### src/rtl/program_loader_pkg.sv
// Shared types and constants for the instruction-memory program loader.
package program_loader_pkg;

  typedef enum logic [2:0] {
    IDLE,
    HDR0,
    HDR1,
    RECV,
    WRITE,
    DONE,
    ERR
  } state_t;

  localparam int WORD_BYTES          = 4;
  localparam int HDR_BYTES           = 2;
  localparam int DEFAULT_DEPTH_WORDS = 1024;

  // States in which the loader takes bytes from the stream.
  function automatic logic takes_bytes(state_t s);
    return (s == HDR0) || (s == HDR1) || (s == RECV);
  endfunction

endpackage

### src/rtl/program_loader_if.sv
// Byte-stream input and instruction-memory write port of the program loader.
interface program_loader_if
  import program_loader_pkg::*;
#(
  parameter int ADDR_WIDTH = 30
) ();

  logic                     start;
  logic                     byte_valid;
  logic [7:0]               byte_in;
  logic                     byte_ready;
  logic                     regWE;
  logic [ADDR_WIDTH-1:0]    Addr;
  logic [31:0]              DataIn;
  logic                     busy;
  logic                     done;
  logic                     error;
  logic                     cpu_run;
  logic [HDR_BYTES*8-1:0]   words_written;

  modport master (
    output start, byte_valid, byte_in,
    input  byte_ready, regWE, Addr, DataIn, busy, done, error, cpu_run, words_written
  );

  modport slave (
    input  start, byte_valid, byte_in,
    output byte_ready, regWE, Addr, DataIn, busy, done, error, cpu_run, words_written
  );

endinterface

### src/rtl/program_loader_timeout.sv
// Inter-byte idle timer: down-counter reloaded on clear, expires at zero.
module program_loader_timeout #(
  parameter int TIMEOUT_CYCLES = 1000
) (
  input  logic clk,
  input  logic reset,
  input  logic clear_i,
  input  logic enable_i,
  output logic expire_o
);

  localparam int            CW   = (TIMEOUT_CYCLES > 1) ? $clog2(TIMEOUT_CYCLES) : 1;
  localparam logic [CW-1:0] LOAD = CW'(TIMEOUT_CYCLES - 1);

  logic [CW-1:0] cnt_q, cnt_d;

  // Reload on clear, otherwise count down while enabled and stop at zero.
  always_comb begin
    cnt_d = cnt_q;
    if (clear_i) begin
      cnt_d = LOAD;
    end else if (enable_i && (cnt_q != '0)) begin
      cnt_d = cnt_q - 1'b1;
    end
  end

  // Counter register.
  always_ff @(posedge clk or posedge reset) begin
    if (reset) begin
      cnt_q <= LOAD;
    end else begin
      cnt_q <= cnt_d;
    end
  end

  // Zero reached after TIMEOUT_CYCLES-1 idle clocks; this edge is the expiry.
  assign expire_o = enable_i && (cnt_q == '0);

endmodule

### src/rtl/program_loader.sv
// Program loader: assembles big-endian words from a framed byte stream and
// writes them to instruction memory from address 0, holding the CPU until done.
//
//   state | meaning
//   IDLE  | after reset, waiting for start
//   HDR0  | waiting for word-count MSB (no timeout)
//   HDR1  | waiting for word-count LSB
//   RECV  | shifting payload bytes into the word register
//   WRITE | one-cycle memory write of the assembled word
//   DONE  | program complete, CPU released
//   ERR   | oversize program or inter-byte timeout
module program_loader
  import program_loader_pkg::*;
#(
  parameter int ADDR_WIDTH     = 30,
  parameter int DEPTH_WORDS    = DEFAULT_DEPTH_WORDS,
  parameter int TIMEOUT_CYCLES = 1000
) (
  input logic             clk,
  input logic             reset,
  program_loader_if.slave bus
);

  localparam int IDX_W = $clog2(WORD_BYTES);
  localparam int N_W   = HDR_BYTES * 8;

  state_t             state_q, state_d;
  logic [N_W-1:0]     n_q, n_d;
  logic [IDX_W-1:0]   idx_q, idx_d;
  logic [31:0]        word_q, word_d;
  logic [31:0]        data_q, data_d;
  logic [N_W-1:0]     addr_q, addr_d;
  logic [N_W-1:0]     ww_q, ww_d;
  logic               byte_ready_q, byte_ready_d;
  logic               regwe_q, regwe_d;
  logic               busy_q, busy_d;
  logic               done_q, done_d;
  logic               error_q, error_d;

  logic accept;
  logic tmo_clear;
  logic tmo_enable;
  logic tmo_expire;

  assign accept     = bus.byte_valid & byte_ready_q;
  assign tmo_enable = (state_q == HDR1) || (state_q == RECV);
  assign tmo_clear  = accept || (state_d != state_q);

  program_loader_timeout #(
    .TIMEOUT_CYCLES (TIMEOUT_CYCLES)
  ) u_timeout (
    .clk      (clk),
    .reset    (reset),
    .clear_i  (tmo_clear),
    .enable_i (tmo_enable),
    .expire_o (tmo_expire)
  );

  // Next-state, datapath and registered-output decode.
  always_comb begin
    state_d = state_q;
    n_d     = n_q;
    idx_d   = idx_q;
    word_d  = word_q;
    data_d  = data_q;
    addr_d  = addr_q;
    ww_d    = ww_q;

    case (state_q)
      IDLE, DONE, ERR: begin
        if (bus.start) begin
          state_d = HDR0;
          addr_d  = '0;
          ww_d    = '0;
          idx_d   = '0;
        end
      end
      HDR0: begin
        if (accept) begin
          n_d     = {bus.byte_in, n_q[7:0]};
          state_d = HDR1;
        end
      end
      HDR1: begin
        if (accept) begin
          n_d = {n_q[15:8], bus.byte_in};
          if (n_d == '0) begin
            state_d = DONE;
          end else if (32'(n_d) > DEPTH_WORDS) begin
            state_d = ERR;
          end else begin
            state_d = RECV;
            addr_d  = '0;
            idx_d   = '0;
          end
        end else if (tmo_expire) begin
          state_d = ERR;
        end
      end
      RECV: begin
        if (accept) begin
          word_d = {word_q[23:0], bus.byte_in};
          idx_d  = idx_q + 1'b1;
          if (idx_q == IDX_W'(WORD_BYTES - 1)) begin
            data_d  = word_d;
            state_d = WRITE;
          end
        end else if (tmo_expire) begin
          state_d = ERR;
        end
      end
      WRITE: begin
        ww_d = ww_q + 1'b1;
        if (ww_d == n_q) begin
          state_d = DONE;
        end else begin
          addr_d  = addr_q + 1'b1;
          state_d = RECV;
        end
      end
      default: state_d = IDLE;
    endcase

    byte_ready_d = takes_bytes(state_d);
    regwe_d      = (state_d == WRITE);
    busy_d       = takes_bytes(state_d) || (state_d == WRITE);
    done_d       = (state_d == DONE);
    error_d      = (state_d == ERR);
  end

  // State, datapath and output registers.
  always_ff @(posedge clk or posedge reset) begin
    if (reset) begin
      state_q      <= IDLE;
      n_q          <= '0;
      idx_q        <= '0;
      word_q       <= '0;
      data_q       <= '0;
      addr_q       <= '0;
      ww_q         <= '0;
      byte_ready_q <= 1'b0;
      regwe_q      <= 1'b0;
      busy_q       <= 1'b0;
      done_q       <= 1'b0;
      error_q      <= 1'b0;
    end else begin
      state_q      <= state_d;
      n_q          <= n_d;
      idx_q        <= idx_d;
      word_q       <= word_d;
      data_q       <= data_d;
      addr_q       <= addr_d;
      ww_q         <= ww_d;
      byte_ready_q <= byte_ready_d;
      regwe_q      <= regwe_d;
      busy_q       <= busy_d;
      done_q       <= done_d;
      error_q      <= error_d;
    end
  end

  assign bus.byte_ready    = byte_ready_q;
  assign bus.regWE         = regwe_q;
  assign bus.Addr          = ADDR_WIDTH'(addr_q);
  assign bus.DataIn        = data_q;
  assign bus.busy          = busy_q;
  assign bus.done          = done_q;
  assign bus.error         = error_q;
  assign bus.cpu_run       = done_q;
  assign bus.words_written = ww_q;

endmodule

### src/flat_wrapper.sv
// flat-port wrapper written by rule: the top's interface ports become plain ports
module program_loader_flat import program_loader_pkg::*;
#(
  parameter int ADDR_WIDTH     = 30,
  parameter int DEPTH_WORDS    = DEFAULT_DEPTH_WORDS,
  parameter int TIMEOUT_CYCLES = 1000
)
  (clk, reset, bus_start, bus_byte_valid, bus_byte_in, bus_byte_ready, bus_regWE, bus_Addr, bus_DataIn, bus_busy, bus_done, bus_error, bus_cpu_run, bus_words_written);
  program_loader_if #(.ADDR_WIDTH(ADDR_WIDTH)) bus_i ();
  input logic clk;
  input logic reset;
  input wire logic [$bits(bus_i.start)-1:0] bus_start;
  input wire logic [$bits(bus_i.byte_valid)-1:0] bus_byte_valid;
  input wire logic [$bits(bus_i.byte_in)-1:0] bus_byte_in;
  output wire logic [$bits(bus_i.byte_ready)-1:0] bus_byte_ready;
  output wire logic [$bits(bus_i.regWE)-1:0] bus_regWE;
  output wire logic [$bits(bus_i.Addr)-1:0] bus_Addr;
  output wire logic [$bits(bus_i.DataIn)-1:0] bus_DataIn;
  output wire logic [$bits(bus_i.busy)-1:0] bus_busy;
  output wire logic [$bits(bus_i.done)-1:0] bus_done;
  output wire logic [$bits(bus_i.error)-1:0] bus_error;
  output wire logic [$bits(bus_i.cpu_run)-1:0] bus_cpu_run;
  output wire logic [$bits(bus_i.words_written)-1:0] bus_words_written;
  assign bus_i.start = bus_start;
  assign bus_i.byte_valid = bus_byte_valid;
  assign bus_i.byte_in = bus_byte_in;
  assign bus_byte_ready = bus_i.byte_ready;
  assign bus_regWE = bus_i.regWE;
  assign bus_Addr = bus_i.Addr;
  assign bus_DataIn = bus_i.DataIn;
  assign bus_busy = bus_i.busy;
  assign bus_done = bus_i.done;
  assign bus_error = bus_i.error;
  assign bus_cpu_run = bus_i.cpu_run;
  assign bus_words_written = bus_i.words_written;
  program_loader #(.ADDR_WIDTH(ADDR_WIDTH), .DEPTH_WORDS(DEPTH_WORDS), .TIMEOUT_CYCLES(TIMEOUT_CYCLES)) u_core (.clk(clk), .reset(reset), .bus(bus_i));
endmodule
### config.mk
export PLATFORM = ihp-sg13g2
export DESIGN_NAME = program_loader_flat
export DESIGN_NICKNAME = d
export VERILOG_FILES = /design/src/rtl/program_loader_pkg.sv /design/src/rtl/program_loader_if.sv /design/src/rtl/program_loader_timeout.sv /design/src/rtl/program_loader.sv /design/src/flat_wrapper.sv
export SDC_FILE = /design/constraint.sdc
export NUM_CORES = 1
export LEC_CHECK = 0
export BUFFER_PORTS_ARGS = -buffer_cell sg13g2_buf_2
export CAP_MARGIN = 20
export CORE_ASPECT_RATIO = 1.5
export CORE_MARGIN = 20
export CORE_UTILIZATION = 50
export DETAILED_ROUTE_END_ITERATION = 10
export GPL_TIMING_DRIVEN = 0
export PLACE_DENSITY = 0.76
export SYNTH_ARGS = -nofsm -noshare
export SYNTH_HDL_FRONTEND = slang
export SYNTH_SLANG_ARGS = --single-unit
### constraint.sdc
create_clock -name clk -period 3.2 [get_ports clk]
set_input_delay 0.32 -clock clk [delete_from_list [all_inputs] [get_ports clk]]
set_output_delay 0.32 -clock clk [all_outputs]
set_load 0.01 [all_outputs]
**Word-level counts from Yosys, hierarchy flattened**

Cells that the tools add are included.

- Bits in registers: 124
- Input port bits: 12
- Output and inout port bits: 84
- Word-level logic and storage cells: 94

- Add/sub/neg operators: 4
- Order comparisons: 1
- Eq/ne operators: 21
- Muxes and demuxes: 28
- Bitwise gates (word level): 3
- Reductions and logical operators: 23

Operators by type and width:

| kind | count |
|---|---|
| two-way mux 16 bit | 6 |
| one-hot mux 16 bit (2 select lines) | 2 |
| one-hot mux 16 bit (3 select lines) | 1 |
| adder 16 x 1 -> 16 bit (second input constant) | 2 |
| two-way mux 3 bit | 9 |
| two-way mux 10 bit | 2 |
| equality test 3 bit (second input constant) | 6 |
| equality test 16 bit | 1 |
| greater-than comparator 16 x 11 -> 1 bit (second input constant) | 1 |
| logical NOT 16 bit | 1 |
| one-hot mux 3 bit (5 select lines) | 1 |
| equality test 3 x 2 -> 1 bit (second input constant) | 4 |
| AND reduction 6 bit | 2 |
| logical NOT 10 bit | 1 |
| two-way mux 2 bit | 5 |
| nonzero test 10 bit | 1 |
| subtractor 10 x 1 -> 10 bit (second input constant) | 1 |
| AND reduction 3 bit | 3 |
| two-way mux 8 bit | 1 |
| inequality test 2 bit (second input constant) | 4 |
| equality test 3 x 1 -> 1 bit (second input constant) | 2 |
| one-hot mux 2 bit (3 select lines) | 1 |
| nonzero test 3 bit | 2 |
| logical OR 1 bit | 5 |
| other kinds (11) | 16 |

**Depth between registers and ports, before layout**

- Depth in word-level cells: 10
- Mapped depth: 12

**Cells and area by module**

From an unflattened synthesis, not the netlist that was laid out.

- Cells, all modules: 638
- Area, all modules: 11,354.2 um^2

Modules (own cells, without submodules):

| module | instances | cells each | area each (um^2) |
|---|---|---|---|
| program_loader | 1 | 579 | 10,417.9 |
| program_loader_timeout | 1 | 59 | 936.2 |

**Least setup slack after synthesis**

No wires, ideal clock.

- Path type: register to register
- Start point: register u_core.ww_q[1] (netlist: u_core.bus.words_written[1])
- End point: register u_core.u_timeout.cnt_q[3]
- Setup time: 0.125 ns
- Arrival time: 1.629 ns
- Required time: 3.075 ns
- Path slack: 1.447 ns
- Cell stages (with the launch flop): 13
- Period minus slack after synthesis: 1.753 ns
- Path through: dfrbpq_1 buf_16 and4_1 and2_1 buf_8 nand4_1 mux2_1 and4_1 buf_4 a221oi_1 or3_1 buf_4 a21oi_1

- Word-level cells in the longest chain between the ends: 7
- Elaborated cells on any way between the ends: 8
- Those cells by class: 1 x add/sub; 2 x eq/ne; 3 x mux; 2 x reduce/logical

Ends and longest elaborated chain:

| element | RTL line | text |
|---|---|---|
| start, declared | program_loader.sv:33 | `logic [N_W-1:0] ww_q, ww_d;` |
| start signal, assigned | program_loader.sv:153 | `ww_q <= ww_d;` |
| adder 16 x 1 -> 16 bit (*) | program_loader.sv:113 | `ww_d = ww_q + 1'b1;` |
| equality test 16 bit (*) | program_loader.sv:114 | `if (ww_d == n_q) begin` |
| two-way mux 3 bit (*) | program_loader.sv:114 |  |
| one-hot mux 3 bit (5 select lines) (*) | program_loader.sv:69 | `case (state_q)` |
| inequality test 3 bit (*) | program_loader.sv:47 | `assign tmo_clear = accept \|\| (state_d != state_q);` |
| logical OR 1 bit (*) | program_loader.sv:47 |  |
| two-way mux 10 bit or nonzero test 2 bit (tied branches) | - |  |
| end signal, assigned | program_loader_timeout.sv:32 | `cnt_q <= cnt_d;` |
| end, declared | program_loader_timeout.sv:15 | `logic [CW-1:0] cnt_q, cnt_d;` |

Mark *: on every way between the ends. The rest lies on a longest branch, timed or not.
A chain may end at the register's enable or synchronous reset.

**Final worst setup path**

Same ends and word-level chain as after synthesis.

==> flow_results.org <==
** CTS
- In this run, CTS created clock tree buffers numbering 49.
- The H-tree generated during clock tree synthesis spans 5 levels.
- The longest clock path from root to sink contains 3 buffers.
- After clock tree synthesis, the setup repair step added 0 buffers.
- For the worst-skew pair, the clock arrives at the later sink with an insertion delay of 0.36 ns.
- CTS root buffer :: buf_8
- The number of hold buffers added after CTS was 0.
- Post-CTS Resized :: 0
- CTS Sinks :: 124
- CTS tree :: built
- Clock-pin slew was measured on the worst setup and hold paths at 0.02 ns.

** Pwr
- The design draws 5.79 mW.
- In this run the static leakage power is 621 nW.
- VDD sags by at most 7.60 mV.
- For this design the ratio of total power to cell area is 413 mW/mm².

** GRT
- Initial antenna violation count :: 0
- Total congestion overflow :: 0
- Pin count of the biggest net entering global routing :: 17
- Global router's overall resource usage :: 9.14%
- Number of global-route vias before repair :: 5364
- The first global-routing pass estimated 38000 µm of wire.

** Die
- The floorplan has 48 rows.
- Horizontal die dimension :: 163 µm
- Number of tap instances :: 0
- Core region area :: 0.0222 mm²
- Area enclosed by the die boundary :: 0.0365 mm²
- Once the floorplan was initialized, standard cells occupied 50.9% of the core.
- Measured along the y axis, the die boundary spans 224 µm.
- IO Count :: 96

** Finish
- Filler Cell Count :: 1064
- Layout-stage area growth over the synthesis result :: 23.9%
- Of the cells placed in the final design, the portion with a size suffix greater than 1 is 18.3%.
- Inserted Diodes :: 0
- Number of nets in the finished design :: 818
- Most used cells in the layout excluding fill and tap cells :: dfrbpq_1 (124), buf_2 (89), buf_1 (88)
- Post-layout instance area :: 0.0140 mm²
- Leaving out fill and tap cells, the most frequent cell in the layout is dfrbpq_1.

** STA
- Worst Clk Skew :: 0.00959 ns
- Count of pins over their slew limit :: 0
- Final setup TNS :: 0 ns
- Setup slack closes at 0.726 ns.
- Achievable frequency :: 404 MHz
- The max-fanout violation count came to 1.
- Post-Route Hold Slack :: 0.186 ns
- Final-report hold violation count :: 0
- For the pin with the worst max-slew slack, the measured transition is 0.404 ns.
- Setup violations remaining at the end of the flow were counted as 0.
- Measured against its own limit, the worst slew margin works out to 83.9%.
- Share of the clock period used by the worst path after layout :: 77.3%
- Final critical delay including setup and external delays :: 2.47 ns
- Setup repair after global routing left no endpoint under its margin.

** Critical path
- Crit Path Max Fanout :: 8
- The signal on the critical path passes through buf_16 > buf_1 > and4_1 > buf_4 > buf_1 > nand3_1 > o21ai_1 > and4_1 > buf_4 > buf_1 > a221oi_1 > or3_1 > buf_4 > buf_1 > a21oi_1.
- In this design, the stage delay of the slowest critical-path cell is 0.24 ns.
- Type of element launching the critical path :: register
- Dominant cell type by count on the critical path :: buf_1
- Crit path DAT :: 2.71 ns
- R2R depth :: 15
- Worst setup path category :: reg2reg
- Critical path endpoint category :: register
- Max stage delay cell, worst path :: and4_1
- For the worst setup path, the data required time is 3.43 ns.

** Min path
- The min-delay analysis places its worst path in the category in2reg.
- Cell count of the worst hold path :: 3

** Placed design
- Placed wire-length estimate :: 17700 µm
- Port Buf Inserts :: 81
- The placed instances occupy a cell area of 0.0125 mm².
- OpenSTA, run right after detailed placement, puts the worst setup slack at 0.718 ns.
- The congestion estimate from routability-driven global placement came to 0.543.

** Synthesis
- For this run, the register share of the synthesized area comes to 53.7%.
- The synthesized netlist occupies a cell area of 0.0113 mm².
- Gate count after technology mapping :: 613
- Synthesis inferred 124 register bits.
- Post-Syn Area per Cell :: 18.5 µm²
- The synthesized netlist contains 32 unique library cells.
- For this run, the number of Yosys warnings is 1.

** Detailed routing
- DRT Wirelength :: 24300 µm
- The first routing iteration left 368 violations.
- For this block, the via count after detailed routing is 5373.
- Mean routed wirelength per cell :: 30.0 µm
- Detailed-routing iteration count for the pre-antenna-repair pass :: 5
- Once detail routing completed, the nets flagged for antenna violations numbered 0.
- After detailed routing, the number of vias per cell comes to 6.65.
- Post-detailed-route DRC marker count :: 0

** Outcome
- The checks that failed: max-fanout violations.
- The run finished, with violations left.

** Job
- Number of max-capacitance violations reported :: 0
layer usage:
metal | vias up | GRT usage, % | routed length (µm) | part of all wire, %
Metal1 | 2593 | - | - | -
Metal2 | 2543 | 24.6 | 13300 | 55
Metal3 | 233 | 12.5 | 9510 | 39
Metal4 | 4 | 0.831 | 1480 | 6.1
Metal5 | - | 0 | 26 | 0.11
state kept, by name, indices dropped and copies added, names as in the netlist, 2 cells and up:
| signal | flops |
|---|---|
| u_core.bus.words_written | 16 |
| u_core.state_q | 3 |
| u_core.addr_q | 16 |
| u_core.word_q | 24 |
| u_core.bus.DataIn | 32 |
| u_core.n_q | 16 |
| u_core.u_timeout.cnt_q | 10 |
| u_core.idx_q | 2 |
worst max-delay path, delay by kind of cell, from the launching register on:
family          cells  cell delay, ns
compound gates      3            0.35
flops               1            0.22
buf+inv             8            1.00
simple gates        4            0.78
stage by stage:
stage,utilization [%],std cells
4_1_cts,63.1,808
6_report,63.1,808
5_1_grt,63.1,808
2_1_floorplan,-,626
3_3_place_gp,54.7,707
3_5_place_dp,56.3,755
final timing paths:
| kind | startpoint | endpoint | slack (ns) |
|---|---|---|---|
| worst max-delay path | u_core.bus.words_written[1] | u_core.u_timeout.cnt_q[3] | 0.73 |
| worst min-delay path | bus_byte_in[0] | u_core.n_q[0] | 0.19 |
| worst max register to register | u_core.bus.words_written[1] | u_core.u_timeout.cnt_q[3] | 0.73 |
| worst min register to register | u_core.u_timeout.cnt_q[9] | u_core.u_timeout.cnt_q[9] | 0.30 |
| min in group asynchronous | reset | u_core.word_q[9] | 0.42 |
| max in group asynchronous | reset | u_core.word_q[14] | 2.19 |
power breakdown:
part / switching, mW / internal, mW
registers: 0.151 / 2.52
logic: 0.595 / 0.446
clock network: 0.603 / 1.48
total: 1.35 / 4.44
area by class of cell:
type | count | area [µm²] | share of cell area, %
clock buffers | 49 | 1500 | 10.7
plain buffers | 56 | 546 | 3.90
clock inverters | 4 | 21.8 | 0.155
repair buffers | 129 | 1080 | 7.73
multi-input cells | 402 | 4520 | 32.3
flip-flops and latches | 124 | 6070 | 43.3
inverters | 30 | 163 | 1.16
tie cells | 14 | 102 | 0.725
cell families (layout without fill, tap and decap cells):
| group | count (synthesis) | count (layout) | share of synthesized area [%] |
|---|---|---|---|
| AO/OA/AOI/OAI | 111 | 111 | 9.78 |
| XOR/XNOR | 25 | 25 | 3.21 |
| buffers and inverters | 86 | 268 | 6.27 |
| flip-flops | 124 | 124 | 53.7 |
| multiplexers | 66 | 66 | 10.6 |
| other | 1 | 14 | 0.0641 |
| AND/OR/NAND/NOR | 200 | 200 | 16.4 |
cell usage after synthesis (all sizes together):
cell	instances	share of area, %
nor4	7	0.67
o21ai	58	4.7
dfrbpq	124	54
and4	6	0.77
and3	9	1.0
nor2b	11	0.88
and2	17	1.4
nor3	11	0.95
nand3b	10	1.1
nand4	15	1.4
or2	1	0.080
nand2b	11	0.88
a21o	14	1.6
nand3	28	2.2
a221oi	7	0.90
mux2	66	11
inv	30	1.4
xor2	6	0.77
nand2	34	2.2
or3	5	0.56
nor2	35	2.2
a21oi	29	2.4
xnor2	19	2.4
a22oi	3	0.29
tielo	1	0.064
buf	56	4.8
Power figures use the tool's default switching activity.
